### src/rtl/vector_mem_sequencer_if.sv
// -----------------------------------------------------------------------------
// vector_mem_sequencer_if
//
// Single-element data-memory port driven by the vector memory sequencer.
//
// Signals:
//   mem_req    sequencer -> memory : transfer request
//   mem_we     sequencer -> memory : 1 = write, 0 = read
//   mem_addr   sequencer -> memory : transfer address (ADDR_W)
//   mem_wdata  sequencer -> memory : write data (DATA_W)
//   mem_ready  memory -> sequencer : acknowledge; transfer completes when
//                                    mem_req and mem_ready are both high
//   mem_rdata  memory -> sequencer : read data, valid in the acknowledge cycle
//
// Modports: master (sequencer side), slave (memory side).
// -----------------------------------------------------------------------------
interface vector_mem_sequencer_if #(
    parameter int ADDR_W = 16,
    parameter int DATA_W = 8
);
    logic              mem_req;
    logic              mem_we;
    logic [ADDR_W-1:0] mem_addr;
    logic [DATA_W-1:0] mem_wdata;
    logic              mem_ready;
    logic [DATA_W-1:0] mem_rdata;

    modport master (
        output mem_req,
        output mem_we,
        output mem_addr,
        output mem_wdata,
        input  mem_ready,
        input  mem_rdata
    );

    modport slave (
        input  mem_req,
        input  mem_we,
        input  mem_addr,
        input  mem_wdata,
        output mem_ready,
        output mem_rdata
    );
endinterface

### src/rtl/vector_mem_sequencer.sv
// -----------------------------------------------------------------------------
// vector_mem_sequencer
//
// Executes the vector memory instructions lopix (vector load) and svpix
// (vector store) as LANES single-element transfers on the data-memory port,
// freezing the pipeline while it works. Loaded elements are gathered in a
// buffer and written into the vector register file in a single cycle.
//
// Ports:
//   clk, rst_n    clock, asynchronous active-low reset
//   start         instruction issue from decode (accepted only in IDLE)
//   is_store      1 = svpix, 0 = lopix (sampled with start)
//   base_addr     address of lane 0 (sampled with start)
//   vreg_idx      destination vector register for loads (sampled with start)
//   store_data    source vector for stores, lane i at [i*DATA_W +: DATA_W]
//   stall         pipeline freeze request (combinational)
//   busy          high in ACCESS and FINISH
//   memBus        data-memory port (master modport)
//   vec_we        one-cycle vector register write enable (loads only)
//   vec_waddr     vector register index
//   vec_wdata     assembled load vector (always the registered buffer)
//   done          one-cycle completion pulse
// -----------------------------------------------------------------------------
module vector_mem_sequencer #(
    parameter int LANES  = 4,
    parameter int DATA_W = 8,
    parameter int ADDR_W = 16
) (
    input  logic                      clk,
    input  logic                      rst_n,
    input  logic                      start,
    input  logic                      is_store,
    input  logic [ADDR_W-1:0]         base_addr,
    input  logic [3:0]                vreg_idx,
    input  logic [LANES*DATA_W-1:0]   store_data,
    output logic                      stall,
    output logic                      busy,
    vector_mem_sequencer_if.master    memBus,
    output logic                      vec_we,
    output logic [3:0]                vec_waddr,
    output logic [LANES*DATA_W-1:0]   vec_wdata,
    output logic                      done
);

    localparam int LANE_W = (LANES > 1) ? $clog2(LANES) : 1;
    localparam logic [LANE_W-1:0] LAST_LANE = LANE_W'(LANES - 1);

    typedef enum logic [1:0] {
        IDLE   = 2'd0,
        ACCESS = 2'd1,
        FINISH = 2'd2
    } state_t;

    state_t                    state;
    state_t                    stateNext;

    logic [LANE_W-1:0]         lane;
    logic                      storeQ;
    logic [ADDR_W-1:0]         baseQ;
    logic [3:0]                vregQ;
    logic [LANES*DATA_W-1:0]   storeDataQ;
    logic [LANES*DATA_W-1:0]   loadBuf;

    logic                      busyC;
    logic                      reqC;
    logic                      doneC;
    logic                      vecWeC;
    logic                      accept;
    logic                      ack;

    // Pick one element out of a packed vector.
    function automatic logic [DATA_W-1:0] laneSlice(
        input logic [LANES*DATA_W-1:0] vec,
        input logic [LANE_W-1:0]       idx
    );
        return vec[int'(idx)*DATA_W +: DATA_W];
    endfunction

    // ---- state register ----
    always_ff @(posedge clk or negedge rst_n) begin
        if (!rst_n) begin
            state <= IDLE;
        end else begin
            state <= stateNext;
        end
    end

    // ---- next-state and control decode ----
    always_comb begin
        stateNext = state;
        busyC     = 1'b0;
        reqC      = 1'b0;
        doneC     = 1'b0;
        vecWeC    = 1'b0;
        case (state)
            IDLE: begin
                if (start) begin
                    stateNext = ACCESS;
                end
            end
            ACCESS: begin
                busyC = 1'b1;
                reqC  = 1'b1;
                if (memBus.mem_ready && (lane == LAST_LANE)) begin
                    stateNext = FINISH;
                end
            end
            FINISH: begin
                busyC     = 1'b1;
                doneC     = 1'b1;
                vecWeC    = ~storeQ;
                stateNext = IDLE;
            end
            default: begin
                stateNext = IDLE;
            end
        endcase
    end

    assign accept = (state == IDLE) && start;
    assign ack    = reqC && memBus.mem_ready;

    // ---- operand latch, lane counter and load buffer ----
    // The lane counter only moves on an acknowledge, which keeps the
    // request address and write data stable while memory is not ready.
    always_ff @(posedge clk or negedge rst_n) begin
        if (!rst_n) begin
            lane       <= '0;
            storeQ     <= 1'b0;
            baseQ      <= '0;
            vregQ      <= '0;
            storeDataQ <= '0;
            loadBuf    <= '0;
        end else if (accept) begin
            lane       <= '0;
            storeQ     <= is_store;
            baseQ      <= base_addr;
            vregQ      <= vreg_idx;
            storeDataQ <= store_data;
        end else if (ack) begin
            if (!storeQ) begin
                loadBuf[int'(lane)*DATA_W +: DATA_W] <= memBus.mem_rdata;
            end
            if (lane != LAST_LANE) begin
                lane <= lane + LANE_W'(1);
            end
        end
    end

    // ---- outputs ----
    // stall covers the issue cycle itself so decode holds the instruction
    // before the FSM has registered it.
    assign stall = busyC | accept;
    assign busy  = busyC;
    assign done  = doneC;

    assign memBus.mem_req   = reqC;
    assign memBus.mem_we    = reqC & storeQ;
    assign memBus.mem_addr  = reqC ? (baseQ + ADDR_W'(lane)) : '0;
    assign memBus.mem_wdata = (reqC && storeQ) ? laneSlice(storeDataQ, lane) : '0;

    assign vec_we    = vecWeC;
    assign vec_waddr = vregQ;
    assign vec_wdata = loadBuf;

endmodule

### src/flat_wrapper.sv
// flat-port wrapper written by rule: the top's interface ports become plain ports
module vector_mem_sequencer_flat 
#(
    parameter int LANES  = 4,
    parameter int DATA_W = 8,
    parameter int ADDR_W = 16
)
  (clk, rst_n, start, is_store, base_addr, vreg_idx, store_data, stall, busy, vec_we, vec_waddr, vec_wdata, done, memBus_mem_req, memBus_mem_we, memBus_mem_addr, memBus_mem_wdata, memBus_mem_ready, memBus_mem_rdata);
  vector_mem_sequencer_if #(.ADDR_W(ADDR_W), .DATA_W(DATA_W)) memBus_i ();
  input  logic clk;
  input  logic rst_n;
  input  logic start;
  input  logic is_store;
  input  logic [ADDR_W-1:0] base_addr;
  input  logic [3:0] vreg_idx;
  input  logic [LANES*DATA_W-1:0] store_data;
  output logic stall;
  output logic busy;
  output logic vec_we;
  output logic [3:0] vec_waddr;
  output logic [LANES*DATA_W-1:0] vec_wdata;
  output logic done;
  output wire logic [$bits(memBus_i.mem_req)-1:0] memBus_mem_req;
  output wire logic [$bits(memBus_i.mem_we)-1:0] memBus_mem_we;
  output wire logic [$bits(memBus_i.mem_addr)-1:0] memBus_mem_addr;
  output wire logic [$bits(memBus_i.mem_wdata)-1:0] memBus_mem_wdata;
  input wire logic [$bits(memBus_i.mem_ready)-1:0] memBus_mem_ready;
  input wire logic [$bits(memBus_i.mem_rdata)-1:0] memBus_mem_rdata;
  assign memBus_mem_req = memBus_i.mem_req;
  assign memBus_mem_we = memBus_i.mem_we;
  assign memBus_mem_addr = memBus_i.mem_addr;
  assign memBus_mem_wdata = memBus_i.mem_wdata;
  assign memBus_i.mem_ready = memBus_mem_ready;
  assign memBus_i.mem_rdata = memBus_mem_rdata;
  vector_mem_sequencer #(.LANES(LANES), .DATA_W(DATA_W), .ADDR_W(ADDR_W)) u_core (.clk(clk), .rst_n(rst_n), .start(start), .is_store(is_store), .base_addr(base_addr), .vreg_idx(vreg_idx), .store_data(store_data), .stall(stall), .busy(busy), .memBus(memBus_i), .vec_we(vec_we), .vec_waddr(vec_waddr), .vec_wdata(vec_wdata), .done(done));
endmodule
### config.mk
export PLATFORM = asap7
export DESIGN_NAME = vector_mem_sequencer_flat
export DESIGN_NICKNAME = d
export VERILOG_FILES = /design/src/rtl/vector_mem_sequencer_if.sv /design/src/rtl/vector_mem_sequencer.sv /design/src/flat_wrapper.sv
export SDC_FILE = /design/constraint.sdc
export NUM_CORES = 1
export LEC_CHECK = 0
export ABC_AREA = 1
export BUFFER_PORTS_ARGS = -buffer_cell BUFx2_ASAP7_75t_R
export CORE_UTILIZATION = 49
export CORNER = WC
export DETAILED_ROUTE_END_ITERATION = 6
export PLACE_DENSITY = 0.78
export SYNTH_ARGS = -nofsm -noshare
export SYNTH_HDL_FRONTEND = slang
export SYNTH_SLANG_ARGS = --single-unit
### constraint.sdc
# times in ps, capacitances in fF
create_clock -name clk -period 580 [get_ports clk]
set_input_delay 116 -clock clk [delete_from_list [all_inputs] [get_ports clk]]
set_output_delay 116 -clock clk [all_outputs]
set_load 5 [all_outputs]
Yosys cells after proc, flatten, opt, wreduce, memory -nomap -nowiden
Index checks and enable logic that the tools add are counted.

Flip-flop bits (word level): 89. Output and inout bits: 66. Word-level logic and storage cells: 47.

Add/sub/neg operators: 3. Equal/unequal tests: 6. Shift-type cells: 3. Multiplexer cells: 13. Bitwise gates (word level): 4. Reduce and logical (&&, ||, !) cells: 11.

Operators with widths (number): $neg A5 Y33 (1); $shift A8 B33 Y32 const A (1); $shiftx A8 B33 Y32 (1); $bwmux W32 (1); $shiftx A32 B6 Y8 (1); $add A16 B2 Y16 (1); $mux W16 (1); $mux W2 (5); $mux W8 (1); $eq A2 B2 Y1 const B (2); $logic_and A1 B1 Y1 (4); $mux W1 (4); $ne A2 B2 Y1 const B (2); $pmux W2 S2 (1); $reduce_and A2 Y1 (2); $reduce_bool A2 Y1 (2); $reduce_and A3 Y1 (1); $add A2 B1 Y2 const B (1); $eq A2 B1 Y1 const B (1); $logic_not A2 Y1 (1); $ne A2 B1 Y1 const B (1); $not A1 Y1 (2); $reduce_or A2 Y1 (1); $and A1 B1 Y1 (1); $or A1 B1 Y1 (1).

Longest topological paths before layout
Gate-level depths: netlist (run 1).

Word-level depth: 5. Depth in mapped cells: 8. Mapped depth without buffers: 7.

Worst setup path before layout (run 1)
OpenSTA, ideal clock, no wires.

Path type: register to output. Start: register u_core.lane[0]. End: output memBus_mem_addr[10]. Arrival time: 500.6 ps. Required time: 464.0 ps. Path slack: -36.6 ps. Cell stages (with the launch flop): 8. Path buffers: 0. Path through: DFFASRHQNx1 > NOR2x1 > FAx1 > NOR3x1 > NAND2x1 > NOR2x1 > AO21x1 > NOR2x1.

Longest elaborated chain between the ends: 2.

RTL lines: start: declaration (RTL line vector_mem_sequencer.sv:57) `logic [LANE_W-1:0] lane;`; start signal: assignment (RTL line vector_mem_sequencer.sv:145) `lane <= lane + LANE_W'(1);`; $add A16 B2 Y16 (RTL line vector_mem_sequencer.sv:159) `assign memBus.mem_addr = reqC ? (baseQ + ADDR_W'(lane)) : '0;`; $mux W16 (RTL line vector_mem_sequencer.sv:159); end: declaration (RTL line flat_wrapper.sv:25) `output wire logic [$bits(memBus_i.mem_addr)-1:0] memBus_mem_addr;`.

No other way between the ends.

Final worst setup path (run 1)
Same ends and word-level chain as after synthesis.

==> results.py, run 1 <==
metrics = {
    "cts": {
        "numClockSinks": 89,
        "cts_tree": "done",
        "cts.hold.buffers_added": 0,
        "cts_buffer_depth": 2,
        "cts_bufs_inserted": 9,
        "cts.htree.levels": 3,
        "cts-root-buf": "BUFx4",
        "clk_transition_reported_paths_ps": 38,
        "clk-insertion-delay-late_ps": 93,
    },
    "cells_and_area": {
        "area_delta_synth_final_pct": 26.30,
        "filler_cell_count": 734,
        "final_layout_size_suffix_gt1_frac": 0.2944,
        "most-common-layout-cells": "BUFx2 (135), DFFASRHQNx1 (89), TIEHIx1 (89), INVx1 (71), NOR2x1 (69)",
        "stdcell_area_um2": 86.47,
        "diodes": 0,
        "finish.utilization": 0.6327,
        "layout.nets": 772,
        "layout.cells.most_common": "BUFx2",
    },
    "sta": {
        "final.period_utilization": 1.098,
        "final.min_clock_period_ps": 637.0,
        "measured_slew_at_the_worst_slew_check_pin_ps": 309.0,
        "timing.max_slew.rel_slack": 0.03445,
        "clock_skew_ps": 5.327,
        "rsz_0062_raised_after_global_routing": "true",
        "finalSetupViolCount": 12,
        "finalSetupTns_ps": -598.4,
        "finalHoldViolCount": 0,
        "timing_max_transition_violations_final": 0,
        "maxClockFrequency_mhz": 1570,
        "fin_ws_ps": -56.99,
    },
    "place": {
        "post-place-ws_ps": 13.44,
        "port_buffers": 130,
        "detailed_place.area_um2": 82.86,
        "gp_weighted_congestion": 0.5682,
        "dpl.hpwl_um": 1069,
    },
    "floorplan": {
        "rows": 43,
        "io-pin-count": 131,
        "die_height_um": 13.82,
        "start_util": 0.5010,
        "core_area_um2": 136.7,
        "fp.dieW_um": 13.82,
        "die_area_um2": 191.0,
    },
    "route": {
        "finalWirelength_um": 1397,
        "avgViaCountPerCell": 6.129,
        "route.detailed.drc": 0,
        "m3_wl_um": 681,
        "highest-signal-layer": "M5",
        "drt-m2-wl_um": 483,
        "detail_route.iter0.violations": 159,
        "routed-via-count": 4879,
        "m4_wire_len_um": 149,
        "route.detailed.wl_per_inst_um": 1.755,
        "drtAntennaViolNets": 0,
        "firstDrtPassIters": 3,
    },
    "setup_path": {
        "cp_data_arrival_time_ps": 521,
        "critical_path.startpoint_type": "flip-flop",
        "worst_path_most_repeated_cell": "NOR2x2",
        "crit_path_max_fanout": 5,
        "path_class": "flip-flop to output pin",
        "worstPathRequired_ps": 464,
        "stage_delay_of_the_slowest_cell_on_the_critical_path_ps": 97,
        "critical_path_cell_by_cell": "NOR2x1 -> FAx1 -> NOR3x1 -> NAND2x2 -> NOR2x2 -> AO21x1 -> NOR2x2 -> BUFx6f",
        "worstSetupEndpointType": "output pin",
        "critical_path.slowest_cell": "DFFASRHQNx1",
    },
    "synth": {
        "yosysUniqueCellTypes": 31,
        "synth_largest_area_cell": "DFFASRHQNx1",
        "yosys-top-cells-area": "DFFASRHQNx1 (49%), NOR2x1 (9.6%), AO21x1 (7.7%)",
        "yosysWarningCount": 1,
        "synth_area_um2": 68.47,
        "netlist.area_leader.share": 0.4928,
        "synth_area_per_cell_um2": 0.1429,
        "syn-instance-count": 479,
        "count_of_state_elements_after_synthesis": 89,
        "synth-seq-area-share": 0.4928,
    },
    "power_and_ir_drop": {
        "report.power.total_w": 0.0008475,
        "vdd.ir_drop.worst_v": 0.004037,
        "p_leak_nw": 786.1,
        "power-per-cell-area_nw_per_um2": 9801,
    },
    "hold_path": {
        "min-delay-path-class": "input pin to flip-flop",
    },
    "global_route": {
        "grt_first_pass_wirelength_um": 2230,
        "grt_usage": 0.09002,
        "grt_start_max_net_pins": 109,
        "grt_overflow": 0,
        "grt_pass1_vias": 4713,
    },
    "outcome": {
        "failed_checks": "setup timing",
        "status": "complete, but fails checks",
    },
    "job": {
        "max_cap_viol_count": 0,
    },
}
worst max-delay path: cells and delay by family (launching register included):
family                     cells  cell delay (ps)
adders and majority gates      1               68
and+or+nand+nor                5              184
AOI/OAI and AO/OA              1               47
DFF                            1               97
buffers and inverters          1               29
state kept, by name, summed over array words and instances (netlist names):
signal             count
u_core.baseQ          16
u_core.lane            2
u_core.state           2
u_core.storeDataQ     32
u_core.storeQ          1
u_core.vec_waddr       4
u_core.vec_wdata      32
layer usage:
layer	global-route usage	vias to the layer above
M6	0	0
M1	-	1871
M3	0.1761	318
M5	0.04410	0
M2	0.1912	2603
M4	0.03340	87
M7	0	-
kinds of logic after synthesis:
group,synth area share
DFF,0.4928
buffers and inverters,0.09050
adders and majority gates,0.004898
AOI/OAI and AO/OA,0.2023
other,0.0006388
and+or+nand+nor,0.2089
through the flow:
| step | instances | hold WS [ps] |
|---|---|---|
| floorplan | 567 | 78.84 |
| global placement | 767 | 81.94 |
| detailed placement | 767 | 82.52 |
| CTS | 791 | 43.97 |
| global route | 796 | 37.19 |
| finish | 796 | 46.68 |
report_power, final:
group	internal, W	switching [W]	total [W]
clock	0.0000317	0.0000442	0.0000759
combinational	0.000188	0.000273	0.000462
sequential	0.000245	0.0000649	0.000310
path summary, 6_finish.rpt:
| kind | start | to | slack [ps] | cells past startpoint |
|---|---|---|---|---|
| max in group asynchronous | rst_n | u_core.vec_wdata[3] | 370 | 2 |
| min in group asynchronous | rst_n | u_core.vec_wdata[15] | 58 | 1 |
| worst min-delay path | store_data[4] | u_core.storeDataQ[4] | 47 | 2 |
| worst max-delay path | u_core.lane[0] | memBus_mem_addr[10] | -57 | 8 |
| worst min register to register | u_core.vec_wdata[20] | u_core.vec_wdata[20] | 81 | 1 |
| worst max register to register | u_core.lane[0] | u_core.vec_wdata[12] | 118 | 9 |
repair_timing:
| item | CTS | global route |
|---|---|---|
| setup buffers | 9 | 6 |
| pin swaps | 10 | 5 |
| hold endpoints to repair | 0 | 0 |
| resized for setup | 29 | 6 |
| endpoints found under the setup margin | 14 | 22 |
final cells by class:
class	count	area [µm²]	share of cell area
well taps	86	2.508	0.02900
clock inverters	2	0.1750	0.002023
repair buffers	155	12.12	0.1401
multi-input cells	285	29.22	0.3379
tie cells	89	3.893	0.04502
inverters	77	3.514	0.04063
flip-flops and latches	89	33.74	0.3902
clock buffers	13	1.312	0.01517
synth_stat cells:
cell type,n
AND2x2,5
AND3x1,11
AND3x4,1
AO21x1,60
AO22x1,8
AOI21x1,9
BUFx12f,2
BUFx2,14
BUFx3,6
BUFx4f,1
BUFx5,1
BUFx6f,3
DFFASRHQNx1,89
FAx1,1
INVx1,74
INVx2,1
INVx3,1
INVx4,1
MAJx2,1
NAND2x1,42
NAND2x2,3
NAND3x1,6
NOR2x1,75
NOR3x1,5
OA211x2,2
OA21x2,10
OAI21x1,35
OAI22x1,8
OR2x2,1
OR3x1,2
TIEHIx1,1
Power figures use the tool's default switching activity.
==> run 2: changes to the inputs <==
==> constraint.sdc (replaced) <==
# times in ps, capacitances in fF
create_clock -name clk -period 545 [get_ports clk]
set_input_delay 109 -clock clk [delete_from_list [all_inputs] [get_ports clk]]
set_output_delay 109 -clock clk [all_outputs]
set_load 5 [all_outputs]
==> run 2 against run 1 <==
Compared with the run above: clock skew is 0.70 ps higher; first-iteration DRC count is 13% higher; critical endpoint unchanged; the flow still finishes with violations (setup timing); routed wire length is 1.0% higher; register-to-register slack worse by 65 ps; largest power group unchanged; critical path type unchanged; non-clock buffer count is 7 higher; die area stayed put; design area is 0.99% higher; count of clock-buffer cells in the layout is 2 higher.
==> results.py, run 2 (same netlist as run 1, synthesis figures left out) <==
metrics = {
    "outcome": {
        "status": "complete, but fails checks",
        "failed_checks": "setup timing",
    },
    "power_and_ir_drop": {
        "vdd.ir_drop.worst_v": 0.004247,
        "power-per-cell-area_nw_per_um2": 10530,
        "p_leak_nw": 801.8,
    },
    "setup_path": {
        "path_class": "flip-flop to output pin",
        "rr_worst_depth": 9,
        "critical_path.startpoint_type": "flip-flop",
        "critical_path.reg2reg.startpoint": "u_core.lane[0]",
        "critical_path_cell_by_cell": "NOR2x1 -> FAx1 -> NOR3x1 -> NAND2x2 -> NOR2x2 -> AO21x1 -> NOR2x2 -> BUFx6f",
        "crit_end": "memBus_mem_addr[10]",
        "timing.rr.end": "u_core.vec_wdata[12]",
        "worst_path_most_repeated_cell": "NOR2x2",
        "worstPathRequired_ps": 436,
        "crit_path_max_fanout": 5,
        "critical_path.slowest_cell": "DFFASRHQNx1",
        "crit_path_start": "u_core.lane[0]",
        "stage_delay_of_the_slowest_cell_on_the_critical_path_ps": 98,
        "ff2ff_setup_slack_ps": 53,
        "cp_data_arrival_time_ps": 530,
        "worstSetupEndpointType": "output pin",
    },
    "cts": {
        "clk-insertion-delay-late_ps": 93,
        "cts.htree.levels": 3,
        "cts_bufs_inserted": 9,
        "numClockSinks": 89,
        "clk_transition_reported_paths_ps": 37,
        "cts-root-buf": "BUFx4",
        "cts_buffer_depth": 2,
        "cts.hold.buffers_added": 0,
        "cts_tree": "done",
    },
    "place": {
        "dpl.hpwl_um": 1079,
        "post-place-cells": 776,
        "post-place-ws_ps": -1.971,
        "port_buffers": 130,
        "gp_weighted_congestion": 0.5588,
    },
    "global_route": {
        "grt_overflow": 0,
        "grt_first_pass_wirelength_um": 2291,
        "grt_usage": 0.09191,
        "grt_start_max_net_pins": 70,
        "grt_pass1_vias": 4864,
    },
    "sta": {
        "maxClockFrequency_mhz": 1566,
        "clock_skew_ps": 6.031,
        "rsz_0062_raised_after_global_routing": "true",
        "final.period_utilization": 1.172,
        "fin_ws_ps": -93.76,
        "measured_slew_at_the_worst_slew_check_pin_ps": 202.9,
        "timing.hold.ws_ps": 32.65,
        "finalSetupViolCount": 22,
        "timing_max_transition_violations_final": 0,
        "final.min_clock_period_ps": 638.8,
        "timing.max_slew.rel_slack": 0.3661,
        "finalHoldViolCount": 0,
    },
    "cells_and_area": {
        "final_layout_size_suffix_gt1_frac": 0.3032,
        "sequential_cell_area_um2": 33.74,
        "layout.nets": 780,
        "multi_input_comb_area_um2": 29.23,
        "stdcell_count": 805,
        "filler_cell_count": 718,
        "diodes": 0,
        "most-common-layout-cells": "BUFx2 (144), DFFASRHQNx1 (89), TIEHIx1 (89), INVx1 (70), NOR2x1 (68)",
        "layout.cells.most_common": "BUFx2",
        "area_delta_synth_final_pct": 27.55,
    },
    "route": {
        "detail_route.iter0.violations": 179,
        "drt-m2-wl_um": 492,
        "avgViaCountPerCell": 6.195,
        "firstDrtPassIters": 4,
        "m3_wl_um": 693,
        "routed-via-count": 4987,
        "finalWirelength_um": 1411,
        "route.detailed.wl_per_inst_um": 1.753,
        "m4_wire_len_um": 151,
        "route.detailed.drc": 0,
        "drtAntennaViolNets": 0,
    },
    "floorplan": {
        "die_height_um": 13.82,
        "io-pin-count": 131,
        "fp.dieW_um": 13.82,
        "die_area_um2": 191.0,
        "rows": 43,
        "core_area_um2": 136.7,
        "start_util": 0.5010,
    },
    "hold_path": {
        "min-delay-path-class": "input pin to async pin",
    },
    "job": {
        "max_cap_viol_count": 0,
    },
}
==> run 2: timing repair <==
action                     in CTS  in global routing
gates cloned                    1                  0
setup buffers                   7                  6
pin swaps                       5                  5
gates resized for setup        30                  5
setup endpoints to repair      25                 24
==> run 2: power by group <==
part / switching (W) / internal, W
logic: 0.000294 / 0.000204
registers: 0.0000680 / 0.000260
clock network: 0.0000471 / 0.0000460
total: 0.000409 / 0.000510
==> run 2: layout make-up <==
cell class              count  area share
repair buffers            162      0.1441
flip-flops and latches     89      0.3863
tie cells                  89     0.04457
inverters                  77     0.04040
clock inverters             1    0.001002
multi-input cells         286      0.3347
clock buffers              15     0.02020
well taps                  86     0.02871
==> run 2: worst min path at each step <==
stage | end | slack (ps) | cells past startpoint | start
6_report | u_core.baseQ[10] | 33 | 1 | rst_n
5_1_grt | u_core.baseQ[10] | 29 | 1 | rst_n
4_1_cts | u_core.storeDataQ[10] | 36 | 2 | store_data[10]
3_5_place_dp | u_core.vec_wdata[29] | 83 | 1 | u_core.vec_wdata[29]
3_3_place_gp | u_core.vec_wdata[12] | 82 | 1 | u_core.vec_wdata[12]
2_1_floorplan | u_core.vec_wdata[14] | 79 | 1 | u_core.vec_wdata[14]
==> run 2: stage by stage <==
stage	cell area (µm²)	setup TNS (ps)	power, W	utilization
final	87.33	-1104	0.0009199	0.6390
after floorplan	72.74	-133.1	0.0007042	-
after global placement	83.62	0	0.0007995	0.6118
after CTS	86.78	-995.5	0.0009181	0.6349
after detailed placement	83.62	-2.991	0.0008066	0.6118
after global routing	87.33	-1611	0.0009546	0.6390
==> run 2: critical path, delay by kind of cell, from the launching register on <==
family,cells,cell delay [ps]
simple gates,5,190
flops,1,98
buf+inv,1,29
compound gates,1,48
fa+ha+maj,1,69
==> run 2: per-layer routing <==
layer / track usage / part of all wire
M5: 0.04022 / 0.052
M6: 0 / 0
M2: 0.1995 / 0.35
M4: 0.03422 / 0.11
M3: 0.1799 / 0.49
M7: 0 / 0
==> run 3: changes to the inputs <==
==> constraint.sdc (replaced) <==
# times in ps, capacitances in fF
create_clock -name clk -period 540 [get_ports clk]
set_input_delay 108 -clock clk [delete_from_list [all_inputs] [get_ports clk]]
set_output_delay 108 -clock clk [all_outputs]
set_load 5 [all_outputs]
==> run 3 against run 2 <==
Compared with the run above: via count rose by 1.0%; critical endpoint unchanged; worst setup slack got worse by 9.5 ps; register-to-register slack gained 34 ps; sequential cell count unchanged; routed wire length increased by 2.1%; combinational power grew 7.6%; clock skew hardly changed; design area rose by 2.3%; the flow still finishes with violations (setup timing).
==> results.py, run 3 (same netlist as run 1, synthesis figures left out) <==
metrics = {
    "outcome": {
        "status": "complete, but fails checks",
        "failed_checks": "setup timing",
    },
    "cts": {
        "clk-insertion-delay-late_ps": 92,
        "cts_bufs_inserted": 9,
        "numClockSinks": 89,
        "cts-root-buf": "BUFx4",
        "cts.hold.buffers_added": 0,
        "clk_transition_reported_paths_ps": 37,
        "cts.htree.levels": 3,
        "cts_buffer_depth": 2,
        "cts_tree": "done",
    },
    "power_and_ir_drop": {
        "power.switching_fraction": 0.4417,
        "sequentialPowerShare": 0.344,
        "power-per-cell-area_nw_per_um2": 10770,
        "vdd.ir_drop.worst_v": 0.004475,
        "p_leak_nw": 859.1,
        "power.clock.fraction": 0.098,
        "p_sw_w": 0.0004249,
        "internal_power_w": 0.0005363,
        "combPwrFrac": 0.558,
    },
    "setup_path": {
        "crit_path_max_fanout": 5,
        "stage_delay_of_the_slowest_cell_on_the_critical_path_ps": 99,
        "crit_end": "memBus_mem_addr[10]",
        "stages_on_the_worst_setup_path": 8,
        "worst-path-buf-inv": 1,
        "critical_path.top_delay_family": "simple AND/OR/NAND/NOR gates",
        "critical_path.reg2reg.startpoint": "u_core.lane[0]",
        "worstSetupEndpointType": "output pin",
        "worst_path_most_repeated_cell": "NOR2x2",
        "timing.rr.end": "u_core.vec_wdata[20]",
        "critical_path_cell_by_cell": "NOR2x1 -> FAx1 -> NOR3x1 -> NAND2x2 -> NOR2x2 -> AO21x1 -> NOR2x2 -> BUFx6f",
        "rr_worst_depth": 10,
        "critical_path.startpoint_type": "flip-flop",
        "crit_path_start": "u_core.baseQ[0]",
        "critical_path.slowest_cell": "DFFASRHQNx1",
        "cp_data_arrival_time_ps": 535,
        "worstPathRequired_ps": 432,
        "ff2ff_setup_slack_ps": 87,
        "path_class": "flip-flop to output pin",
    },
    "floorplan": {
        "die_area_um2": 191.0,
        "start_util": 0.5010,
        "io-pin-count": 131,
        "rows": 43,
        "core_area_um2": 136.7,
        "fp.dieW_um": 13.82,
        "die_height_um": 13.82,
    },
    "route": {
        "route.detailed.wl_per_inst_um": 1.770,
        "route.detailed.drc": 0,
        "firstDrtPassIters": 3,
        "avgViaCountPerCell": 6.188,
        "finalWirelength_um": 1441,
        "routed-via-count": 5037,
        "detail_route.iter0.violations": 138,
        "drtAntennaViolNets": 0,
    },
    "cells_and_area": {
        "layout.nets": 789,
        "layout.cells.most_common": "BUFx2",
        "area_delta_synth_final_pct": 30.51,
        "finish.utilization": 0.6538,
        "diodes": 0,
        "final_layout_size_suffix_gt1_frac": 0.3214,
        "most-common-layout-cells": "BUFx2 (135), DFFASRHQNx1 (89), TIEHIx1 (89), INVx1 (71), NOR2x1 (66)",
    },
    "sta": {
        "rsz_0062_raised_after_global_routing": "true",
        "timing.hold.ws_ps": 34.27,
        "clock_skew_ps": 6.053,
        "measured_slew_at_the_worst_slew_check_pin_ps": 241.9,
        "timing_max_transition_violations_final": 0,
        "final.min_clock_period_ps": 643.2,
        "finalSetupViolCount": 13,
        "final.period_utilization": 1.191,
        "fin_ws_ps": -103.2,
        "maxClockFrequency_mhz": 1555,
        "finalHoldViolCount": 0,
        "timing.max_slew.rel_slack": 0.2441,
    },
    "hold_path": {
        "min-delay-path-class": "input pin to async pin",
    },
    "global_route": {
        "grt_first_pass_wirelength_um": 2291,
        "grt_pass1_vias": 4801,
        "grt_overflow": 0,
        "grt_usage": 0.09217,
        "grt_start_max_net_pins": 69,
    },
    "job": {
        "max_cap_viol_count": 0,
    },
    "place": {
        "port_buffers": 130,
        "dpl.hpwl_um": 1061,
        "gp_weighted_congestion": 0.5662,
    },
}
-- run 3: repair_timing --
action | 4_1_cts | 5_1_grt
setup buffers | 10 | 12
gates resized for setup | 33 | 47
gates cloned | 3 | 0
pin swaps | 7 | 31
setup endpoints to repair | 25 | 26
-- run 3: per-stage QoR --
stage | power [W] | area, µm² | TNS [ps] | worst slack (ps) | instances
after global placement | 0.0008072 | 83.60 | -8.097 | -4.298 | 776
after CTS | 0.0009340 | 87.29 | -1041 | -92.01 | 804
after global routing | 0.0009968 | 89.36 | -1522 | -126.5 | 814
final | 0.0009620 | 89.36 | -1163 | -103.2 | 814
after detailed placement | 0.0008139 | 83.60 | -43.12 | -15.35 | 776
after floorplan | 0.0007110 | 72.75 | -161.0 | -34.45 | 567
-- run 3: final cells by class --
| class | count | area (µm²) |
|---|---|---|
| tap | 86 | 2.508 |
| multi-input combinational | 287 | 29.77 |
| inverter | 77 | 3.616 |
| tie | 89 | 3.893 |
| timing repair inverter | 1 | 0.08748 |
| sequential | 89 | 33.74 |
| clock inverter | 1 | 0.07290 |
| timing repair buffer | 169 | 13.88 |
| clock buffer | 15 | 1.793 |
| fill | 731 | 47.31 |
-- run 3: how the worst min path moves through the flow --
stage,endpoint,slack (ps),cells after the start
after floorplan,u_core.vec_wdata[14],79,1
after global placement,u_core.vec_wdata[12],82,1
after detailed placement,u_core.vec_wdata[24],83,1
after CTS,u_core.storeDataQ[27],37,2
after global routing,u_core.storeDataQ[19],31,2
final,u_core.baseQ[8],34,1
-- run 3: power by group through the flow --
stage	clock network [W]	logic, W	registers [W]
floorplan	0	0.000383	0.000328
global placement	0	0.000472	0.000336
detailed placement	0	0.000476	0.000338
CTS	0.0000960	0.000508	0.000330
global route	0.000101	0.000559	0.000336
finish	0.0000947	0.000536	0.000331
-- run 3: per-layer routing --
metal,track usage,routed length [µm],share of wire,vias to the layer above
M6,0,0,0,0
M5,0.03700,74,0.051,0
M7,0,0,0,-
M2,0.2055,497,0.34,2688
M4,0.03278,170,0.12,82
M1,-,-,-,1909
M3,0.1796,699,0.49,358
